**config.mk**
```make
export PLATFORM = ihp-sg13g2
export DESIGN_NAME = cordic_pipe_ctrl_flat
export DESIGN_NICKNAME = d
export VERILOG_FILES = /design/src/rtl/cordic_pipe_ctrl_pkg.sv /design/src/rtl/cordic_pipe_ctrl_if.sv /design/src/rtl/cordic_pipe_ctrl_valid_pipe.sv /design/src/rtl/cordic_pipe_ctrl.sv /design/src/flat_wrapper.sv
export SDC_FILE = /design/constraint.sdc
export NUM_CORES = 1
export LEC_CHECK = 0
export BUFFER_PORTS_ARGS = -buffer_cell sg13g2_buf_2
export CAP_MARGIN = 30
export CORE_ASPECT_RATIO = 0.6
export CORE_MARGIN = 35
export CORE_UTILIZATION = 40
export DETAILED_ROUTE_END_ITERATION = 10
export PLACE_DENSITY_LB_ADDON = 0.15
export SYNTH_ARGS = -nofsm -noshare
export SYNTH_HDL_FRONTEND = slang
export SYNTH_SLANG_ARGS = --single-unit
```
**constraint.sdc**
```tcl
create_clock -name C -period 1.7 [get_ports C]
set_input_delay 0.34 -clock C [delete_from_list [all_inputs] [get_ports C]]
set_output_delay 0.34 -clock C [all_outputs]
set_load 0.03 [all_outputs]
```
**src/rtl/cordic_pipe_ctrl_pkg.sv**
```systemverilog
// Shared types and defaults for the CORDIC pipeline sequencing controller.
package cordic_ctrl_pkg;

  localparam int STAGES_DEF = 32;  // CE-gated datapath stages after the input register
  localparam int TAGW       = 4;   // requester tag width
  localparam int CNTW_DEF   = 6;   // in-flight counter width, 2**CNTW > STAGES+1

  localparam logic [1:0] Q0 = 2'b00;
  localparam logic [1:0] Q1 = 2'b01;
  localparam logic [1:0] Q2 = 2'b10;
  localparam logic [1:0] Q3 = 2'b11;

  // Identity of the operation held in one pipeline slot.
  typedef struct packed {
    logic            valid;
    logic [TAGW-1:0] tag;
    logic [1:0]      quad;
  } slot_t;

endpackage

```
**src/rtl/cordic_pipe_ctrl_if.sv**
```systemverilog
// Request/result handshake bundle between a requester and the controller.
interface cordic_pipe_ctrl_if;
  import cordic_ctrl_pkg::*;

  logic            in_valid;
  logic            in_ready;
  logic [31:0]     in_angle;
  logic [TAGW-1:0] in_tag;
  logic            out_valid;
  logic            out_ready;
  logic [TAGW-1:0] out_tag;
  logic [1:0]      out_quad;

  modport master (
    output in_valid, in_angle, in_tag, out_ready,
    input  in_ready, out_valid, out_tag, out_quad
  );

  modport slave (
    input  in_valid, in_angle, in_tag, out_ready,
    output in_ready, out_valid, out_tag, out_quad
  );
endinterface

```
**src/rtl/cordic_pipe_ctrl_valid_pipe.sv**
```systemverilog
// Shift register of slot records that shadows the datapath stages.
// Slot 0 sits beside z_reg; slot STAGES is the final stage seen at the output.
module cordic_valid_pipe
  import cordic_ctrl_pkg::*;
#(
  parameter int STAGES = STAGES_DEF
) (
  input  logic            C,
  input  logic            RST_N,
  input  logic            en,
  input  logic            clr,
  input  logic            push,
  input  logic [TAGW-1:0] push_tag,
  input  logic [1:0]      push_quad,
  output slot_t           out_slot
);

  slot_t [STAGES:0] slots_q;
  slot_t [STAGES:0] slots_d;

  // Next slot contents: clear drops valid bits only, enable shifts and loads slot 0.
  always_comb begin
    slots_d = slots_q;
    if (clr) begin
      for (int i = 0; i <= STAGES; i++) slots_d[i].valid = 1'b0;
    end else if (en) begin
      for (int i = STAGES; i > 0; i--) slots_d[i] = slots_q[i-1];
      slots_d[0].valid = push;
      if (push) begin
        slots_d[0].tag  = push_tag;
        slots_d[0].quad = push_quad;
      end
    end
  end

  // Slot state registers.
  always_ff @(posedge C or negedge RST_N) begin
    if (!RST_N) slots_q <= '0;
    else        slots_q <= slots_d;
  end

  assign out_slot = slots_q[STAGES];

endmodule

```
**src/rtl/cordic_pipe_ctrl.sv**
```systemverilog
// Sequencing controller for the pipelined CORDIC rotator: handshake, global
// clock enable, stage-0 angle register and in-flight accounting.
module cordic_pipe_ctrl
  import cordic_ctrl_pkg::*;
#(
  parameter int STAGES = STAGES_DEF,
  parameter int CNTW   = CNTW_DEF
) (
  input  logic                C,
  input  logic                RST_N,
  cordic_pipe_ctrl_if.slave   bus,
  input  logic                flush,
  output logic                CE,
  output logic [31:0]         z_reg,
  output logic                Z_31,
  output logic                Z_30,
  output logic [CNTW-1:0]     inflight,
  output logic                busy
);

  logic            accept;
  logic            deliver;
  logic [31:0]     z_reg_q, z_reg_d;
  logic [CNTW-1:0] inflight_q, inflight_d;
  slot_t           out_slot;

  // Whole pipe stalls only when a valid result is refused; reset holds CE low.
  always_comb begin
    CE           = RST_N & ~(bus.out_valid & ~bus.out_ready);
    bus.in_ready = CE & ~flush;
    accept       = bus.in_valid & bus.in_ready;
    deliver      = bus.out_valid & bus.out_ready;
  end

  // Stage-0 Z operand and in-flight count; flush empties the count but keeps z_reg.
  always_comb begin
    z_reg_d    = accept ? bus.in_angle : z_reg_q;
    inflight_d = inflight_q;
    if (flush)                   inflight_d = '0;
    else if (accept && !deliver) inflight_d = inflight_q + CNTW'(1);
    else if (!accept && deliver) inflight_d = inflight_q - CNTW'(1);
  end

  // Controller registers.
  always_ff @(posedge C or negedge RST_N) begin
    if (!RST_N) begin
      z_reg_q    <= '0;
      inflight_q <= '0;
    end else begin
      z_reg_q    <= z_reg_d;
      inflight_q <= inflight_d;
    end
  end

  cordic_valid_pipe #(.STAGES(STAGES)) u_valid_pipe (
    .C        (C),
    .RST_N    (RST_N),
    .en       (CE),
    .clr      (flush),
    .push     (accept),
    .push_tag (bus.in_tag),
    .push_quad(bus.in_angle[31:30]),
    .out_slot (out_slot)
  );

  assign bus.out_valid = out_slot.valid;
  assign bus.out_tag   = out_slot.tag;
  assign bus.out_quad  = out_slot.quad;
  assign z_reg         = z_reg_q;
  assign Z_31          = z_reg_q[31];
  assign Z_30          = z_reg_q[30];
  assign inflight      = inflight_q;
  assign busy          = (inflight_q != '0);

endmodule
```
**src/flat_wrapper.sv**
```systemverilog
// flat-port wrapper written by rule: the top's interface ports become plain ports
module cordic_pipe_ctrl_flat import cordic_ctrl_pkg::*;
#(
  parameter int STAGES = STAGES_DEF,
  parameter int CNTW   = CNTW_DEF
)
  (C, RST_N, flush, CE, z_reg, Z_31, Z_30, inflight, busy, bus_in_valid, bus_in_angle, bus_in_tag, bus_out_ready, bus_in_ready, bus_out_valid, bus_out_tag, bus_out_quad);
  cordic_pipe_ctrl_if bus_i ();
  input  logic C;
  input  logic RST_N;
  input  logic flush;
  output logic CE;
  output logic [31:0] z_reg;
  output logic Z_31;
  output logic Z_30;
  output logic [CNTW-1:0] inflight;
  output logic busy;
  input wire logic [$bits(bus_i.in_valid)-1:0] bus_in_valid;
  input wire logic [$bits(bus_i.in_angle)-1:0] bus_in_angle;
  input wire logic [$bits(bus_i.in_tag)-1:0] bus_in_tag;
  input wire logic [$bits(bus_i.out_ready)-1:0] bus_out_ready;
  output wire logic [$bits(bus_i.in_ready)-1:0] bus_in_ready;
  output wire logic [$bits(bus_i.out_valid)-1:0] bus_out_valid;
  output wire logic [$bits(bus_i.out_tag)-1:0] bus_out_tag;
  output wire logic [$bits(bus_i.out_quad)-1:0] bus_out_quad;
  assign bus_i.in_valid = bus_in_valid;
  assign bus_i.in_angle = bus_in_angle;
  assign bus_i.in_tag = bus_in_tag;
  assign bus_i.out_ready = bus_out_ready;
  assign bus_in_ready = bus_i.in_ready;
  assign bus_out_valid = bus_i.out_valid;
  assign bus_out_tag = bus_i.out_tag;
  assign bus_out_quad = bus_i.out_quad;
  cordic_pipe_ctrl #(.STAGES(STAGES), .CNTW(CNTW)) u_core (.C(C), .RST_N(RST_N), .bus(bus_i), .flush(flush), .CE(CE), .z_reg(z_reg), .Z_31(Z_31), .Z_30(Z_30), .inflight(inflight), .busy(busy));
endmodule
```
# == Yosys cells after proc, flatten, opt, wreduce, memory -nomap -nowiden ==
# Index checks and enable logic that the tools add are counted.
# word_totals
ff_bits,269
in_bits,41
word_cells,158
# op_classes
n_addsub,2
muxes,38
n_bitwise,8
n_reduce_logical,9
# op_table
cell,count
231-bit 2-to-1 mux,1
1-bit 2-to-1 mux,33
6-bit 2-to-1 mux,4
"6-bit by 1-bit adder with 6-bit output, second input constant",1
6-bit nonzero test,1
"6-bit by 1-bit subtractor with 6-bit output, second input constant",1
1-bit bitwise AND,5
1-bit inverter,3
3-bit AND reduction,1
3-bit nonzero test,1
1-bit logical AND,2
1-bit logical NOT,2
2-bit AND reduction,1
2-bit nonzero test,1

# == Depth between registers and ports, before layout ==
# logic_depth
ltp_word,11
mapped_depth,10
depth_no_buf,6

# == By module ==
# Synthesis repeated with hierarchy kept, for this count alone.
# hier_totals
hier_cells,695
area_unflattened_um2,19887.6
# by_module_without_submodules
mod,instances,cells_per_inst,area_per_inst_um2,seq_area_each_um2
cordic_valid_pipe,1,572,16892.1,11316.4
cordic_pipe_ctrl,1,123,2995.6,1861.6

# == Worst setup path before layout ==
# Ideal clock, no wire load.
# synth_timing
kind,input to output
start,in bus_out_ready
end,out bus_in_ready
t_arrival_ns,0.887
path_slack_ns,0.473
path_stages,8
path_buffers,3
cell_sequence,nand2b_2 nand2_2 buf_8 inv_4 nand2_2 buf_8 inv_2 buf_8
# synth_between
elab_chain_len,5
# synth_lines
item,line,text
start: declaration,flat_wrapper.sv:21,input wire logic [$bits(bus_i.out_ready)-1:0] bus_out_ready;
1-bit inverter,cordic_pipe_ctrl.sv:29,CE = RST_N & ~(bus.out_valid & ~bus.out_ready);
1-bit bitwise AND,cordic_pipe_ctrl.sv:29,
1-bit inverter,cordic_pipe_ctrl.sv:29,
1-bit bitwise AND,cordic_pipe_ctrl.sv:29,
1-bit bitwise AND,cordic_pipe_ctrl.sv:30,bus.in_ready = CE & ~flush;
end: declaration,flat_wrapper.sv:22,output wire logic [$bits(bus_i.in_ready)-1:0] bus_in_ready;
# No other way between the ends.

# == Final worst setup path ==
# layout_timing
start,in RST_N
end,out bus_in_ready
# layout_between
elab_chain_len,2
# layout_lines
item,line,text
start: declaration,flat_wrapper.sv:10,input logic RST_N;
1-bit bitwise AND,cordic_pipe_ctrl.sv:29,
1-bit bitwise AND,cordic_pipe_ctrl.sv:30,
# No other way between the ends.

==> results.cfg <==
[critical_path]
crit_cells = 6
critPathBufInv = 4
crit_type = in2out
crit_arrival_ns = 1.19
worst-r2r-cell-count = 8
cp.required_ns = 1.36
cp_slowest_cell = nand2_2
reg2reg_slack_ns = 0.35
critical_path.top_delay_family = buffers and inverters
path_max_fanout = 8
critPathLaunchType = input pin
cp_slowest_stage_delay_ns = 0.18
crit_chain = buf_2 > nand2_2 > inv_4 > nand2_2 > inv_2 > buf_2
cp-end-kind = primary output

[power_and_ir_drop]
seqPwrFrac_pct = 58.1
finalPower_uw = 17900
p_int_uw = 15100
power.leakage_uw = 1.73
power.density_nw_per_um2 = 798
switching_share_pct = 15.9
peakVddDrop_mv = 4.95
power_frac_comb_pct = 7.4
power_switching_uw = 2840
clock_power_share_pct = 34.5

[place]
place_congestion = 0.504
io_buffers = 90
dp.cells = 833
dp_hpwl_um = 20700

[sta]
period_needed_ns = 1.53
hold_viol = 0
clock.fmax_mhz = 654
fanout_violations = 0
maxSlewHeadroom_pct = 90.5
rsz0062_at_grt = no
fin_tns_setup_ns = 0
holdWs_ns = 0.270
slew_viol_final = 0
setup_viol = 0
tightest_slew_ns = 0.239
finalCritPeriodShare_pct = 89.9
finClkSkew_ns = 0.00650

[logic_synthesis]
ys_seq_area_share_pct = 68.0
ys_warn_count = 1
synthCells = 692
syn_area_sq_um = 19200
syn_area_per_cell_sq_um = 27.8
synthDistinctLibCells = 28
synth_nets = 733
synth_top_area_share_pct = 68.0
ys_seq_elements = 267
synth_area_leader_cell = dfrbpq_1
ys_top_cells_by_area = dfrbpq_1 68%, mux2_1 22%, nand2_1 2.7%

[final_layout]
syn_to_final_growth_pct = 16.6
n_antenna_cell = 0
layout.cells.non_filler = 883
largest_reg_flops = 222
nNetsFinal = 919
layout-drive-gt1-share_pct = 19.3
fillers = 2466
final_core_util_pct = 47.7

[clock_network]
cts_resized = 0
htreeDepth = 3
clock_latency_ns = 0.26
cts_made_buffers = 43
cts_sinks = 267
path_clk_slew_ns = 0.02
cts_buffer_depth = 3
cts_hold_buf = 0
postCtsSetupBuffers = 0
cts_tree = built
clock-root-buffer = buf_16

[routing]
num_vias = 5591
wl_per_cell_um = 31.5
drtIter0Drc = 180
drc = 0
ant_nets = 0
wl_um = 27800
drt-pass1-iter-count = 4
vias_per_cell = 6.33

[die]
ioPinCount = 91
nWellTaps = 0
die_y_um = 240
coreArea_sq_um = 47000
die_w_um = 353
rows = 44
initial_utilization_pct = 40.9
dieArea_sq_um = 84700

[worst_hold_path]
hold_class = in2reg
hold_path_depth = 2

[run]
cap_violations = 0

[global_routing]
grt_first_pass_wirelength_um = 44000
grt-ovfl-total = 0
grt_max_degree = 9
grt_pass1_vias = 6423
antenna_found_initial = 0
grt_util_all_layers_pct = 4.28

[outcome]
outcome = finished clean
==> final cells by class <==
class | count | area (sq um) | share of cell area [%]
Inverter | 3 | 23.6 | 0.105
Timing Repair Buffer | 190 | 1660 | 7.42
Sequential cell | 267 | 13100 | 58.3
Multi-Input combinational cell | 373 | 5400 | 24.1
Clock buffer | 50 | 2270 | 10.1
==> logic make-up after synthesis <==
logic type,Yosys count,share of synthesized area [%]
buffers and inverters,52,3.95
muxes,229,21.6
and+or+nand+nor,95,3.91
AOI/OAI and AO/OA,47,2.40
DFF,267,68.0
xor gates and xnor gates,2,0.151
==> worst register-to-register path: cells and delay by family (launching register included) <==
| kind | cells | stage delay, ns |
|---|---|---|
| buffers and inverters | 4 | 0.54 |
| flip-flops | 1 | 0.18 |
| multiplexers | 1 | 0.18 |
| AND/OR/NAND/NOR | 3 | 0.33 |
==> path summary, 6_finish.rpt <==
| check | start | to |
|---|---|---|
| max | RST_N | bus_in_ready |
| min in group asynchronous | RST_N | u_core.u_valid_pipe.slots_q[67] |
| min reg2reg | u_core.u_valid_pipe.slots_q[167] | u_core.u_valid_pipe.slots_q[174] |
| max reg2reg | u_core.u_valid_pipe.out_slot[6] | u_core.u_valid_pipe.slots_q[81] |
| min | bus_in_angle[28] | u_core.z_reg[28] |
| max in group asynchronous | RST_N | u_core.z_reg[5] |
==> layout by cell type, fill, tap and decap left out, drive strengths merged, types with 3 or more instances in the layout <==
master,instances
inv,3
dfrbpq,267
nor3,7
nor2,5
a21o,9
nand2,73
a21oi,34
buf,240
mux2,229
==> layer usage <==
metal / vias to the layer above / global-route usage (%) / wire [um] / share of wire, %
Metal5: - / 0 / 0 / 0
Metal4: 0 / 0 / 156 / 0.56
Metal3: 12 / 7.65 / 13500 / 48
Metal2: 2579 / 9.63 / 14200 / 51
Metal1: 3000 / - / - / -
==> synthesized netlist by cell type, drive strengths merged <==
cell,count
nand3b,1
a21oi,34
nor4,1
nor3,7
a21o,9
buf,49
inv,3
nor2b,2
xor2,1
nand2,73
and3,1
a22oi,2
nand2b,1
nand3,1
dfrbpq,267
and2,1
xnor2,1
mux2,229
o21ai,2
or2,2
nor2,5
==> stage by stage <==
step | worst slack (ns) | instance area [sq um]
finish | 0.171 | 22400
global route | 0.0308 | 22400
CTS | 0.102 | 22400
detailed placement | -0.00216 | 20200
global placement | 0.127 | 20200
floorplan | 0.473 | 19200
==> power groups by stage <==
stage	logic, uW	registers (uW)	clock network (uW)
finish	1320	10400	6180
global route	1440	10500	6500
CTS	1350	10400	6260
detailed placement	1350	10500	0
global placement	1320	10500	0
floorplan	839	10500	0
(Power assumes the default switching activity.)
